[src/rtl/machine_run_controller.sv]
// Run/step/halt/dump sequencer for the single-cycle MIPS core.
// Optional breakpoint support is compiled in with RUN_CTRL_BREAKPOINT_EN.
module machine_run_controller #(
  parameter int CNT_W  = 32,
  parameter int NREGS  = 32,
  parameter int DATA_W = 64
) (
  input  logic              clock,
  input  logic              reset,
  input  logic              cmd_valid,
  output logic              cmd_ready,
  input  logic [2:0]        cmd_op,
  input  logic [CNT_W-1:0]  cmd_arg,
  output logic              core_en,
  input  logic              core_except,
  input  logic [DATA_W-1:0] core_pc,
  output logic [4:0]        reg_sel,
  input  logic [DATA_W-1:0] reg_data,
  output logic              dump_valid,
  input  logic              dump_ready,
  output logic [4:0]        dump_idx,
  output logic [DATA_W-1:0] dump_data,
  output logic              dump_last,
  output logic              halted,
  output logic [1:0]        halt_cause,
  output logic [CNT_W-1:0]  cycle_count,
`ifdef RUN_CTRL_BREAKPOINT_EN
  input  logic              bp_en,
  input  logic [DATA_W-1:0] bp_addr,
`endif
  output logic [2:0]        dbg_state
);

  // Handshakes: a command transfers on a rising edge with cmd_valid & cmd_ready;
  // a dump beat transfers with dump_valid & dump_ready, and dump_valid/idx/data
  // hold steady until that happens.

  localparam int IDX_W = 5;
  localparam logic [IDX_W-1:0] LAST_IDX = IDX_W'(NREGS - 1);

  localparam logic [2:0] OP_RUN   = 3'd1;
  localparam logic [2:0] OP_STEP  = 3'd2;
  localparam logic [2:0] OP_HALT  = 3'd3;
  localparam logic [2:0] OP_DUMP  = 3'd4;
  localparam logic [2:0] OP_CLEAR = 3'd5;

  localparam logic [1:0] CAUSE_NONE   = 2'd0;
  localparam logic [1:0] CAUSE_BUDGET = 2'd1;
  localparam logic [1:0] CAUSE_EXCEPT = 2'd2;
  localparam logic [1:0] CAUSE_HOST   = 2'd3;

  typedef enum logic [2:0] {
    S_IDLE   = 3'd0,
    S_RUN    = 3'd1,
    S_STEP   = 3'd2,
    S_HALTED = 3'd3,
    S_DUMP   = 3'd4
  } state_t;

  state_t              state_q, state_nxt;
  state_t              ret_q, ret_nxt;
  logic [CNT_W-1:0]    budget_q, budget_nxt;
  logic [1:0]          cause_q, cause_nxt;
  logic [IDX_W-1:0]    idx_q, idx_nxt;
  logic                dvalid_q, dvalid_nxt;
  logic [DATA_W-1:0]   data_q, data_nxt;
  logic [CNT_W-1:0]    cycle_q;
  logic                clr_cnt;
  logic                executing;
  logic                bp_hit;
  logic                en;
  logic                fire;

`ifdef RUN_CTRL_BREAKPOINT_EN
  // Set on RUN/STEP entry so the core can leave a PC that sits on the breakpoint.
  logic                skip_q, skip_nxt;
`else
  logic                unused_core_pc;
  assign unused_core_pc = ^core_pc;
`endif

  assign executing = (state_q == S_RUN) || (state_q == S_STEP);
`ifdef RUN_CTRL_BREAKPOINT_EN
  assign bp_hit = executing && bp_en && (core_pc == bp_addr) && !skip_q;
`else
  assign bp_hit = 1'b0;
`endif
  assign en        = executing && !bp_hit;
  assign cmd_ready = (state_q != S_DUMP);
  assign fire      = cmd_valid && cmd_ready;

  always_ff @(posedge clock or negedge reset) begin
    if (!reset) begin
      state_q  <= S_IDLE;
      ret_q    <= S_IDLE;
      budget_q <= '0;
      cause_q  <= CAUSE_NONE;
      idx_q    <= '0;
      dvalid_q <= 1'b0;
      data_q   <= '0;
`ifdef RUN_CTRL_BREAKPOINT_EN
      skip_q   <= 1'b0;
`endif
    end else begin
      state_q  <= state_nxt;
      ret_q    <= ret_nxt;
      budget_q <= budget_nxt;
      cause_q  <= cause_nxt;
      idx_q    <= idx_nxt;
      dvalid_q <= dvalid_nxt;
      data_q   <= data_nxt;
`ifdef RUN_CTRL_BREAKPOINT_EN
      skip_q   <= skip_nxt;
`endif
    end
  end

  always_comb begin
    state_nxt  = state_q;
    ret_nxt    = ret_q;
    budget_nxt = budget_q;
    cause_nxt  = cause_q;
    idx_nxt    = idx_q;
    dvalid_nxt = dvalid_q;
    data_nxt   = data_q;
    clr_cnt    = 1'b0;
`ifdef RUN_CTRL_BREAKPOINT_EN
    skip_nxt   = skip_q;
`endif
    case (state_q)
      S_IDLE, S_HALTED: begin
        if (fire) begin
          case (cmd_op)
            OP_RUN: begin
              state_nxt  = S_RUN;
              budget_nxt = cmd_arg;
              cause_nxt  = CAUSE_NONE;
`ifdef RUN_CTRL_BREAKPOINT_EN
              skip_nxt   = 1'b1;
`endif
            end
            OP_STEP: begin
              state_nxt  = S_STEP;
              budget_nxt = (cmd_arg == '0) ? CNT_W'(1) : cmd_arg;
              cause_nxt  = CAUSE_NONE;
`ifdef RUN_CTRL_BREAKPOINT_EN
              skip_nxt   = 1'b1;
`endif
            end
            OP_DUMP: begin
              state_nxt  = S_DUMP;
              ret_nxt    = state_q;
              idx_nxt    = '0;
              dvalid_nxt = 1'b0;
            end
            OP_CLEAR: begin
              state_nxt = S_IDLE;
              cause_nxt = CAUSE_NONE;
              clr_cnt   = 1'b1;
            end
            default: ;
          endcase
        end
      end
      S_RUN, S_STEP: begin
`ifdef RUN_CTRL_BREAKPOINT_EN
        skip_nxt = 1'b0;
`endif
        // Host HALT outranks a breakpoint, an exception and budget expiry.
        if (fire && cmd_op == OP_HALT) begin
          state_nxt = S_HALTED;
          cause_nxt = CAUSE_HOST;
        end else if (bp_hit) begin
          state_nxt = S_HALTED;
          cause_nxt = CAUSE_HOST;
        end else if (core_except) begin
          state_nxt = S_HALTED;
          cause_nxt = CAUSE_EXCEPT;
        end else if (budget_q != '0) begin
          budget_nxt = budget_q - CNT_W'(1);
          if (budget_q == CNT_W'(1)) begin
            state_nxt = S_HALTED;
            cause_nxt = CAUSE_BUDGET;
          end
        end
      end
      S_DUMP: begin
        // One fetch cycle per beat: capture reg_data, then hold until taken.
        if (!dvalid_q) begin
          data_nxt   = reg_data;
          dvalid_nxt = 1'b1;
        end else if (dump_ready) begin
          dvalid_nxt = 1'b0;
          if (idx_q == LAST_IDX) begin
            idx_nxt   = '0;
            state_nxt = ret_q;
          end else begin
            idx_nxt = idx_q + IDX_W'(1);
          end
        end
      end
      default: state_nxt = S_IDLE;
    endcase
  end

  always_ff @(posedge clock or negedge reset) begin
    if (!reset) begin
      cycle_q <= '0;
    end else if (clr_cnt) begin
      cycle_q <= '0;
    end else if (en && (cycle_q != '1)) begin
      cycle_q <= cycle_q + CNT_W'(1);
    end
  end

  assign core_en     = en;
  assign reg_sel     = idx_q;
  assign dump_idx    = idx_q;
  assign dump_valid  = dvalid_q;
  assign dump_data   = data_q;
  assign dump_last   = dvalid_q && (idx_q == LAST_IDX);
  assign halted      = (state_q == S_HALTED);
  assign halt_cause  = cause_q;
  assign cycle_count = cycle_q;
  assign dbg_state   = state_q;

endmodule

[config.mk]
export PLATFORM = asap7
export DESIGN_NAME = machine_run_controller
export DESIGN_NICKNAME = d
export VERILOG_FILES = /design/src/rtl/machine_run_controller.sv
export SDC_FILE = /design/constraint.sdc
export NUM_CORES = 1
export LEC_CHECK = 0
export ABC_AREA = 1
export BUFFER_PORTS_ARGS = -buffer_cell BUFx2_ASAP7_75t_R
export CAP_MARGIN = 15
export CORE_MARGIN = 1.2
export CORE_UTILIZATION = 31
export CORNER = TC
export CTS_CLUSTER_DIAMETER = 10
export DETAILED_ROUTE_END_ITERATION = 10
export GPL_TIMING_DRIVEN = 0
export PLACE_DENSITY_LB_ADDON = 0.05
export SKIP_LAST_GASP = 1
export SYNTH_ARGS = -nofsm -noshare
export SYNTH_HDL_FRONTEND = slang
export SYNTH_SLANG_ARGS = --single-unit
[constraint.sdc]
# times in ps, capacitances in fF
create_clock -name clock -period 330 [get_ports clock]
set_clock_uncertainty 20 [all_clocks]
set_input_delay 99 -clock clock [delete_from_list [all_inputs] [get_ports clock]]
set_output_delay 99 -clock clock [all_outputs]
set_load 5 [all_outputs]
== After elaboration in Yosys (flattened, before gate mapping) ==
Index checks and enable logic that the tools add are counted.

* Register bits: 142
* Input bits: 168
* Output and inout port bits: 116
* Word-level logic and storage cells: 99

* Add/subtract/negate cells: 3
* Equality and inequality tests: 26
* Mux-type cells: 40
* Bitwise logic cells: 1
* Reductions and logical operators: 21

{| class="wikitable"
|+ Operator list
! cell !! number
|-
| 32-bit two-way mux || 7
|-
| 32-bit one-hot mux with 2 select lines || 2
|-
| 32-bit by 1-bit adder with 32-bit output (second input constant) || 1
|-
| 32-bit by 1-bit == test with 1-bit output (second input constant) || 1
|-
| 32-bit logical NOT || 1
|-
| 32-bit != test (second input constant) || 1
|-
| 32-bit nonzero test || 1
|-
| 32-bit by 1-bit subtractor with 32-bit output (second input constant) || 1
|-
| 5-bit two-way mux || 5
|-
| 3-bit two-way mux || 8
|-
| 2-bit != test (second input constant) || 8
|-
| 3-bit by 2-bit == test with 1-bit output (second input constant) || 4
|-
| 2-bit two-way mux || 6
|-
| 3-bit one-hot mux with 4 select lines || 1
|-
| 5-bit one-hot mux with 2 select lines || 1
|-
| 5-bit AND reduction || 2
|-
| 3-bit == test (second input constant) || 3
|-
| 3-bit one-hot mux with 3 select lines || 1
|-
| 4-bit != test (second input constant) || 2
|-
| 1-bit two-way mux || 7
|-
| 7-bit AND reduction || 1
|-
| 3-bit by 1-bit == test with 1-bit output (second input constant) || 2
|-
| 3-bit AND reduction || 2
|-
| 6-bit AND reduction || 1
|-
| 16 further kinds || 22
|}

== Longest topological paths before layout ==
Gate-level depths: netlist of run 1.

* Word-level depth: 6
* Gate-level depth with buffers: 12
* Gate-level depth less buffers: 10

== Worst setup path before layout of run 1 ==
No wires, ideal clock.

* Kind: register to output
* From: reg state_q[1], in the netlist dbg_state[1]
* To: out core_en
* Data arrival time: 239.6 ps
* Required time: 211.0 ps
* Slack: -28.6 ps
* Cell stages (with the launch flop): 5
* Buffers on the path: 2
* Path through: DFFASRHQNx1 XNOR2x2 NOR2x1 BUFx2 BUFx2

* Word-level cells in the longest chain between the ends: 2
* Elaborated cells on any way between the ends: 3
* Classes of those cells: 2 x eq/ne; 1 x reduce/logical

{| class="wikitable"
|+ RTL lines
! element !! RTL line !! source
|-
| start: declaration || 60 || <nowiki>state_t state_q, state_nxt;</nowiki>
|-
| start signal: assignment || 105 || <nowiki>state_q <= state_nxt;</nowiki>
|-
| 3-bit by 1-bit == test with 1-bit output / 3-bit by 2-bit == test with 1-bit output (equally long branches) || 82 || <nowiki>assign executing = (state_q == S_RUN) || (state_q == S_STEP);</nowiki>
|-
| 1-bit logical OR * || 82 ||
|-
| end: declaration || 14 || <nowiki>output logic core_en,</nowiki>
|}

Every way passes the cells marked *; elsewhere a longest branch is shown, timed or not.

== Worst setup path after layout of run 1 ==
* From: reg state_q[2], in the netlist dbg_state[2]
* To: out cmd_ready

* Word-level cells in the longest chain between the ends: 1

{| class="wikitable"
|+ RTL lines
! element !! RTL line !! source
|-
| 3-bit != test || 89 || <nowiki>assign cmd_ready = (state_q != S_DUMP);</nowiki>
|-
| end: declaration || 11 || <nowiki>output logic cmd_ready,</nowiki>
|}

Every way passes these cells.

==> flow_summary.yaml, run 1 <==
status:
  status: "complete, but fails checks"
  failed_checks: "negative setup slack"
synthesis:
  synth_comb_area_leader: "simple AND/OR/NAND/NOR gates"
  syn-instance-count: 1045
  synth.cell_area_um2: 134.8
  synth_xor_area_share_pct: 2.856
  ys_seq_elements: 142
  ys_seq_area_share_pct: 39.94
  avgSynthCellArea_um2: 0.1290
  synthAdderAreaFrac_pct: 0
  synth-simple-area-share_pct: 30.35
  synth_cell_types: 31
  synth_compound_area_share_pct: 18.47
  ys_warn_count: 1
timing:
  finalCritPeriodShare_pct: 114.6
  rsz0062_at_grt: "yes"
  tightest_slew_ps: 124.2
  setup_viol: 49
  slew_headroom_pct: 61.18
  period_needed_ps: 378.1
  max_freq_ghz: 2.645
  maxSlewViolCount: 0
  layout_setup_ws_ps: -48.11
  final_hold_viol_count: 0
detailed_routing:
  drt-total-wl_um: 3980
  viasPerCell: 6.370
  drc_errors: 0
  wl_per_cell_um: 2.301
  drt_iter0_markers: 126
  ant_nets: 0
  vias: 11020
  dr.pass1.iters: 4
placement:
  placed_cells: 1559
  io_buffers: 219
  place_area_um2: 162.9
  dp_slack_ps: -87.09
  place_congestion: 0.5528
  hpwl_um: 2860
die:
  die_height_um: 23.25
  io_pins: 284
  start_util_pct: 31.59
  die_area_um2: 540.6
  die_x_um: 23.25
  coreArea_um2: 426.6
  rows: 76
critical_path:
  start_kind: "flip-flop"
  cp-endpoint: "cmd_ready"
  crit_path_start: "dbg_state[2]$_DFFE_PN0P_"
  regToRegEndpoint: "budget_q[0]$_DFFE_PN0P_"
  critPathArrivalTime_ps: 259
  worst_r2r_startpoint: "dbg_state[0]$_DFFE_PN0P_"
  required_ps: 211
  path_class: "reg -> out"
  r2r_cells: 14
  cp-end-kind: "output port"
  cp_max_fo: 4
  r2r_slack_ps: -41
finish:
  fin_util_pct: 44.61
  n_antenna_cell: 0
  nFillCells: 2378
  syn_to_final_growth_pct: 41.22
  multi_input_area_um2: 72.42
  drive_above_1_share_pct: 39.73
  layout_commonest_cell: "BUFx2"
  final_nets: 1734
  instances_no_fill: 1730
  final_cell_mix: "BUFx2, BUFx3, DFFASRHQNx1, TIEHIx1, INVx1"
  seq_area_um2: 53.83
  design_area_um2: 190.3
power:
  p_total_w: 0.004407
  power.switching_w: 0.002026
  leakage_nw: 165.4
  powerDensity_mw_per_mm2: 23150
  switching_share_pct: 45.98
  p_int_w: 0.002380
  combPwrFrac_pct: 67.2
  max-vdd-ir-drop_uv: 6425
  seqPwrFrac_pct: 21.0
  clockPowerShare_pct: 11.7
worst_hold_path:
  hold_class: "in -> reg"
global_route:
  grt_pass1_vias: 10230
  overflow: 0
  track_usage_pct: 8.919
  grt_pass1_wl_um: 5831
  grt_max_degree: 64
job:
  drv_cap: 0
cts:
  clk_path_buf_depth: 2
  cts_buffers: 17
  clk_latency_ps: 92
  cts_root_buf: "BUFx4"
  cts_tree: "built"
  htreeDepth: 4
  cts.sinks: 142
  path_clk_slew_ps: 16
-- final cells by class --
| class | instances | area share, % |
|---|---|---|
| tie cells | 142 | 3.263 |
| multi-input cells | 693 | 38.05 |
| well taps | 152 | 2.329 |
| repair buffers | 362 | 17.91 |
| inverters | 159 | 4.175 |
| plain buffers | 49 | 3.240 |
| clock buffers | 25 | 2.459 |
| flip-flops and latches | 142 | 28.28 |
| clock inverters | 6 | 0.2911 |
-- through the flow --
step	setup TNS, ps	hold WS [ps]
2_1_floorplan	-596.6	34.06
3_3_place_gp	-12787	37.21
3_5_place_dp	-3009	37.25
4_1_cts	-852.0	1.195
5_1_grt	-2152	1.814
6_report	-1316	12.17
-- cells in the mapped netlist --
cell	n	area, um2
AND2x2	31	2.712
AND3x1	85	7.436
AND4x1	8	0.8165
AO21x1	103	9.010
AOI21x1	31	3.616
BUFx12f	1	0.2624
BUFx2	40	2.916
BUFx3	4	0.3499
BUFx4f	3	0.3499
BUFx6f	2	0.2916
DFFASRHQNx1	142	53.83
INVx1	153	6.692
INVx2	3	0.1750
INVx3	3	0.2187
NAND2x1	135	11.81
NAND2x2	6	0.8748
NAND3x1	25	4.010
NAND3x2	1	0.2916
NOR2x1	91	7.961
NOR2x2	7	1.021
NOR3x1	7	1.123
OA211x2	1	0.1166
OA21x2	25	2.552
OAI21x1	81	9.448
OAI22x1	1	0.1458
OR2x2	7	0.6124
OR3x1	14	1.225
OR4x1	10	1.021
TIEHIx1	1	0.04374
XNOR2x2	3	0.4811
XOR2x2	21	3.368
-- cells by family after synthesis --
group | count (synthesis)
XOR/XNOR | 24
AO/OA/AOI/OAI | 242
other | 1
buffers and inverters | 209
AND/OR/NAND/NOR | 427
flip-flops | 142
-- sequential cells by signal, indices dropped and copies added (netlist names) --
| signal | cells |
|---|---|
| cycle_count | 32 |
| budget_q | 32 |
| dbg_state | 3 |
| dump_idx | 5 |
| dump_data | 64 |
| ret_q | 3 |
| dump_valid | 1 |
| halt_cause | 2 |
-- power groups by stage --
stage	Combinational [W]	Sequential [W]	Clock [W]
2_1_floorplan	0.00180	0.000946	0
3_3_place_gp	0.00227	0.000970	0
3_5_place_dp	0.00227	0.000968	0
4_1_cts	0.00281	0.000928	0.000529
5_1_grt	0.00309	0.000941	0.000548
6_report	0.00296	0.000927	0.000517
-- worst min-delay path by stage --
stage                                    startpoint                        end  depth (start not counted)
after floorplan                ret_q[0]$_DFFE_PN0P_       ret_q[0]$_DFFE_PN0P_                          1
after global placement    halt_cause[1]$_DFFE_PN0P_  halt_cause[1]$_DFFE_PN0P_                          1
after detailed placement  halt_cause[1]$_DFFE_PN0P_  halt_cause[1]$_DFFE_PN0P_                          1
after CTS                                     reset   budget_q[11]$_DFFE_PN0P_                          2
after global routing                    cmd_arg[12]   budget_q[12]$_DFFE_PN0P_                          3
final                                   cmd_arg[11]   budget_q[11]$_DFFE_PN0P_                          3
-- worst max-delay path: stages, from the launching register on --
cell	delay, ps
DFFASRHQNx1	60
BUFx6f	25
INVx6	9
AND3x1	28
BUFx6f	20
INVx5	6
BUFx6f	18
-- per-layer routing --
layer	part of all wire (%)	track usage [%]	vias to the layer above	wire length, um
M1	-	-	4245	-
M2	39	19.14	6140	1540
M3	49	17.72	446	1943
M4	6.9	3.130	189	275
M5	5.6	3.711	0	222
M6	0	0	0	0
M7	0	0	-	0
-- repair_timing --
item / 4_1_cts / 5_1_grt
pin swaps: 28 / 29
hold endpoints to repair: 21 / 4
hold buffers: 1 / 1
gates resized for setup: 179 / 123
setup buffers: 105 / 29
setup endpoints to repair: 158 / 156
cloned: 4 / 4
(Power assumes the default switching activity.)
==> run 2: changes to the inputs <==
--- a/config.mk
+++ b/config.mk
@@ -6,13 +6,13 @@
 export NUM_CORES = 1
 export LEC_CHECK = 0
 export ABC_AREA = 1
-export BUFFER_PORTS_ARGS = -buffer_cell BUFx2_ASAP7_75t_R
 export CAP_MARGIN = 15
 export CORE_MARGIN = 1.2
 export CORE_UTILIZATION = 31
 export CORNER = TC
 export CTS_CLUSTER_DIAMETER = 10
 export DETAILED_ROUTE_END_ITERATION = 10
+export DONT_BUFFER_PORTS = 1
 export GPL_TIMING_DRIVEN = 0
 export PLACE_DENSITY_LB_ADDON = 0.05
 export SKIP_LAST_GASP = 1
==> run 2 against run 1 <==
  * The run still ends with negative setup slack unresolved
  * First-iteration DRC count up 43%
  * Sequential power grew 2%
  * Die area did not move
  * Non-clock buffer count is 163 lower
  * Register-to-register slack improved by 11 ps
  * Via count decreased by 5.8%
  * Routed wire length decreased by 1.3%
  * Sequential share of layout area rose by 2.0 points
  * Fmax is 0.47% lower
  * Clock power is 6.6% lower
  * Highest routed layer unchanged
  * Core utilization down 2.9 points
  * Combinational power fell by 8.1%
==> flow_summary.yaml, run 2 (same netlist as run 1, synthesis figures left out) <==
status:
  status: "complete, but fails checks"
  failed_checks: "negative setup slack"
worst_hold_path:
  hold_class: "in -> reg"
  hp-start: "cmd_arg[19]"
  hold_depth: 3
  hold_end: "budget_q[19]$_DFFE_PN0P_"
detailed_routing:
  drc_errors: 0
  dr.pass1.iters: 4
  ant_nets: 0
  drt-total-wl_um: 3929
  vias: 10380
  wl_m3_um: 1858
  wl_m4_um: 327
  wl_per_cell_um: 2.507
  viasPerCell: 6.622
  drt_iter0_markers: 180
  wirelength_m2_um: 1506
placement:
  hpwl_um: 2779
  place_congestion: 0.5467
  place_area_um2: 146.0
  io_buffers: 0
  dp_slack_ps: -75.37
power:
  max-vdd-ir-drop_uv: 5946
  powerDensity_mw_per_mm2: 23300
  leakage_nw: 147.8
timing:
  maxSlewViolCount: 0
  layout_setup_ws_ps: -49.90
  tightest_slew_ps: 153.6
  slew_headroom_pct: 51.99
  rsz0062_at_grt: "yes"
  final_hold_viol_count: 0
  finalCritPeriodShare_pct: 115.1
  max_freq_ghz: 2.632
  period_needed_ps: 379.9
  setup_viol: 76
critical_path:
  cp-end-kind: "output port"
  r2r_slack_ps: -30
  cp_max_fo: 5
  required_ps: 211
  path_class: "reg -> out"
  r2r_cells: 13
  critPathArrivalTime_ps: 261
  regToRegEndpoint: "cycle_count[20]$_DFFE_PN0P_"
  worst_r2r_startpoint: "dbg_state[1]$_DFFE_PN0P_"
  start_kind: "flip-flop"
global_route:
  grt_pass1_wl_um: 5688
  grt_max_degree: 143
  overflow: 0
  grt_pass1_vias: 9528
  track_usage_pct: 8.774
die:
  start_util_pct: 31.59
  die_x_um: 23.25
  die_area_um2: 540.6
  coreArea_um2: 426.6
  die_height_um: 23.25
  io_pins: 284
  rows: 76
cts:
  cts_tree: "built"
  cts.sinks: 142
  clk_path_buf_depth: 2
  cts_buffers: 17
  clk_latency_ps: 92
  path_clk_slew_ps: 16
  cts_root_buf: "BUFx4"
  htreeDepth: 4
finish:
  design_area_um2: 178.0
  largest_register_ffs: 64
  n_antenna_cell: 0
  final_nets: 1571
  final_cell_mix: "DFFASRHQNx1, TIEHIx1, INVx1"
  syn_to_final_growth_pct: 32.10
  drive_above_1_share_pct: 34.28
job:
  drv_cap: 0
==> run 2: critical path, stage by stage (launching register included) <==
cell and delay (ps):
DFFASRHQNx1 66, XNOR2x2 45, NOR2x2 17, BUFx6f 20
BUFx12f 19
==> run 2: metrics by stage <==
step	hold slack, ps	TNS [ps]	std cells	total power (W)	utilization [%]
floorplan	34.06	-596.6	1186	0.002750	-
global placement	36.80	-3652	1338	0.003023	34.22
detailed placement	36.92	-3761	1338	0.003024	34.22
CTS	1.348	-1845	1523	0.004094	40.31
global route	0.7425	-2216	1567	0.004314	41.73
finish	10.11	-1305	1567	0.004148	41.73
==> run 2: how the worst max path moves through the flow <==
stage | start | to | slack (ps) | depth (start not counted)
2_1_floorplan | budget_q[1]$_DFFE_PN0P_ | budget_q[11]$_DFFE_PN0P_ | -20 | 10
3_3_place_gp | dbg_state[2]$_DFFE_PN0P_ | budget_q[30]$_DFFE_PN0P_ | -73 | 8
3_5_place_dp | dbg_state[2]$_DFFE_PN0P_ | budget_q[30]$_DFFE_PN0P_ | -75 | 8
4_1_cts | dbg_state[0]$_DFFE_PN0P_ | core_en | -66 | 4
5_1_grt | dbg_state[0]$_DFFE_PN0P_ | core_en | -66 | 4
6_report | dbg_state[0]$_DFFE_PN0P_ | core_en | -50 | 4
==> run 2: layout make-up <==
class	instances	area [um2]
buffer	47	6.707
clock buffer	23	4.141
clock inverter	8	0.6998
fill	2289	248.6
inverter	159	8.544
multi-input combinational	693	73.06
sequential	142	53.83
tap	152	4.432
tie	142	6.211
timing repair buffer	201	20.41
==> run 2: power by group <==
group / switching (W) / internal, W / total [W]
clock: 0.000218 / 0.000265 / 0.000483
sequential: 0.000154 / 0.000788 / 0.000942
combinational: 0.00162 / 0.00110 / 0.00272
==> run 2: timing repair <==
action	CTS	global route
pin swaps	56	19
setup buffers	77	33
endpoints found under the setup margin	164	171
hold endpoints to repair	211	18
hold buffers	70	12
gates cloned	9	1
==> run 2: layer usage <==
layer | up-vias | track usage (%) | share of wire (%)
M1 | 3919 | - | -
M2 | 5799 | 18.81 | 38
M3 | 486 | 17.03 | 47
M4 | 173 | 3.741 | 8.3
M5 | 0 | 3.532 | 6.0
M6 | 0 | 0 | 0
M7 | - | 0 | 0
==> run 3: changes to the inputs <==
--- a/config.mk
+++ b/config.mk
@@ -8,7 +8,7 @@
 export ABC_AREA = 1
 export CAP_MARGIN = 15
 export CORE_MARGIN = 1.2
-export CORE_UTILIZATION = 31
+export CORE_UTILIZATION = 40
 export CORNER = TC
 export CTS_CLUSTER_DIAMETER = 10
 export DETAILED_ROUTE_END_ITERATION = 10
==> run 3 against run 2 <==
  * The flow still finishes with violations (negative setup slack)
  * Sequential share of layout area up 2.1 points
  * Power down 2.8%
  * Clock power up 3%
  * Sequential power down 0.5%
  * Critical endpoint unchanged
  * Largest cell class unchanged
  * Largest power group unchanged
==> flow_summary.yaml, run 3 (same netlist as run 1, synthesis figures left out) <==
timing:
  holdWs_ps: 1.672
  layout_setup_ws_ps: -39.07
  maxSlewViolCount: 0
  period_needed_ps: 369.1
  setup_viol: 40
  max_freq_ghz: 2.709
  slew_headroom_pct: 4.957
  tightest_slew_ps: 304.1
  final_hold_viol_count: 0
  rsz0062_at_grt: "yes"
  finalCritPeriodShare_pct: 111.8
cts:
  path_clk_slew_ps: 16
  cts_root_buf: "BUFx4"
  cts_buffers: 17
  cts_tree: "built"
  clk_path_buf_depth: 2
  htreeDepth: 4
  clk_latency_ps: 86
  cts.sinks: 142
finish:
  final_nets: 1481
  drive_above_1_share_pct: 28.23
  n_antenna_cell: 0
  largest_register_ffs: 64
  instances_no_fill: 1459
  fin_util_pct: 50.31
  final_cell_mix: "DFFASRHQNx1, TIEHIx1, INVx1"
  syn_to_final_growth_pct: 23.60
die:
  rows: 67
  die_height_um: 20.76
  die_area_um2: 430.8
  start_util_pct: 40.70
  coreArea_um2: 331.2
  die_x_um: 20.76
  io_pins: 284
detailed_routing:
  vias: 9956
  viasPerCell: 6.824
  drt_iter0_markers: 225
  wl_per_cell_um: 2.339
  drc_errors: 0
  dr.pass1.iters: 4
  ant_nets: 0
  drt-total-wl_um: 3413
placement:
  io_buffers: 0
  hpwl_um: 2456
  placed_cells: 1320
  dp_slack_ps: -67.70
  place_congestion: 0.5443
critical_path:
  critPathSlowestCell: "DFFASRHQNx1"
  start_kind: "flip-flop"
  crit_path_start: "dbg_state[1]$_DFFE_PN0P_"
  cp-end-kind: "output port"
  worst_r2r_startpoint: "dbg_state[1]$_DFFE_PN0P_"
  path_class: "reg -> out"
  required_ps: 211
  critPathArrivalTime_ps: 250
  critPathBufInv: 2
  path_cells: "XNOR2x2, NOR2x2, BUFx6f, BUFx12f"
  crit_family: "flip-flops"
  cp_max_fo: 5
  cp_slowest_stage_delay_ps: 62
worst_hold_path:
  hold_class: "in -> async"
global_route:
  grt_pass1_vias: 9180
  grt_pass1_wl_um: 5160
  grt_max_degree: 143
  overflow: 0
  track_usage_pct: 9.603
power:
  leakage_nw: 129.9
  power.switching_w: 0.001923
  p_int_w: 0.002108
  clockPowerShare_pct: 12.4
  combPwrFrac_pct: 64.4
  seqPwrFrac_pct: 23.2
  powerDensity_mw_per_mm2: 24190
  switching_share_pct: 47.71
  max-vdd-ir-drop_uv: 6422
job:
  drv_cap: 0
status:
  status: "complete, but fails checks"
  failed_checks: "negative setup slack"
## run 3: cell types whose count changed in the layout (fill, tap and decap cells not counted), moves of 11 or more
cell     before  now
BUFx6f       33   20
INVx3        20    7
BUFx12f      23   12
NAND2x1      94  109
BUFx2        96   24
NAND2x2      47   32
## run 3: per-stage QoR
stage                     instance area [um2]  total power (W)  setup TNS [ps]
after floorplan                         141.6         0.002750          -596.6
after global placement                  145.5         0.002994           -3172
after detailed placement                145.5         0.002999           -3180
after CTS                               162.9         0.003971          -972.9
after global routing                    166.6         0.004186           -1140
final                                   166.6         0.004031          -666.6
## run 3: routing by layer
layer  wire length (um)  global-route usage, %
M7                    0                      0
M2                 1252                  20.70
M3                 1584                  18.41
M4                  327                  4.099
M6                    0                      0
M5                  248                  4.097
## run 3: timing repair
action                                 in CTS  in global routing
setup endpoints to repair                 133                164
gates cloned                                6                  0
hold buffers                                5                  0
endpoints found under the hold margin     146                  0
setup buffers                              69                 33
pin swaps                                  34                 22
## run 3: power groups by stage
stage	clock network, W	logic (W)	registers, W
after floorplan	0	0.00180	0.000946
after global placement	0	0.00203	0.000967
after detailed placement	0	0.00203	0.000967
after CTS	0.000509	0.00253	0.000936
after global routing	0.000527	0.00271	0.000951
final	0.000499	0.00259	0.000937
## run 3: cell type report
type / instances / area [um2]
buffer: 49 / 5.963
clock buffer: 24 / 4.549
clock inverter: 7 / 0.6124
fill: 1863 / 164.6
inverter: 159 / 8.106
multi-input combinational: 693 / 72.23
sequential: 142 / 53.83
tap: 134 / 3.907
tie: 142 / 6.211
timing repair buffer: 109 / 11.18
## run 3: path summary, 6_finish.rpt
path / to / slack (ps) / cells past startpoint
worst max-delay path: core_en / -39 / 4
worst min-delay path: dump_data[18]$_DFFE_PN0P_ / 2 / 1
worst max register to register: budget_q[28]$_DFFE_PN0P_ / -25 / 12
worst min register to register: ret_q[0]$_DFFE_PN0P_ / 36 / 1
max in group asynchronous: cycle_count[17]$_DFFE_PN0P_ / 179 / 1
min in group clock: dump_data[54]$_DFFE_PN0P_ / 8 / 2
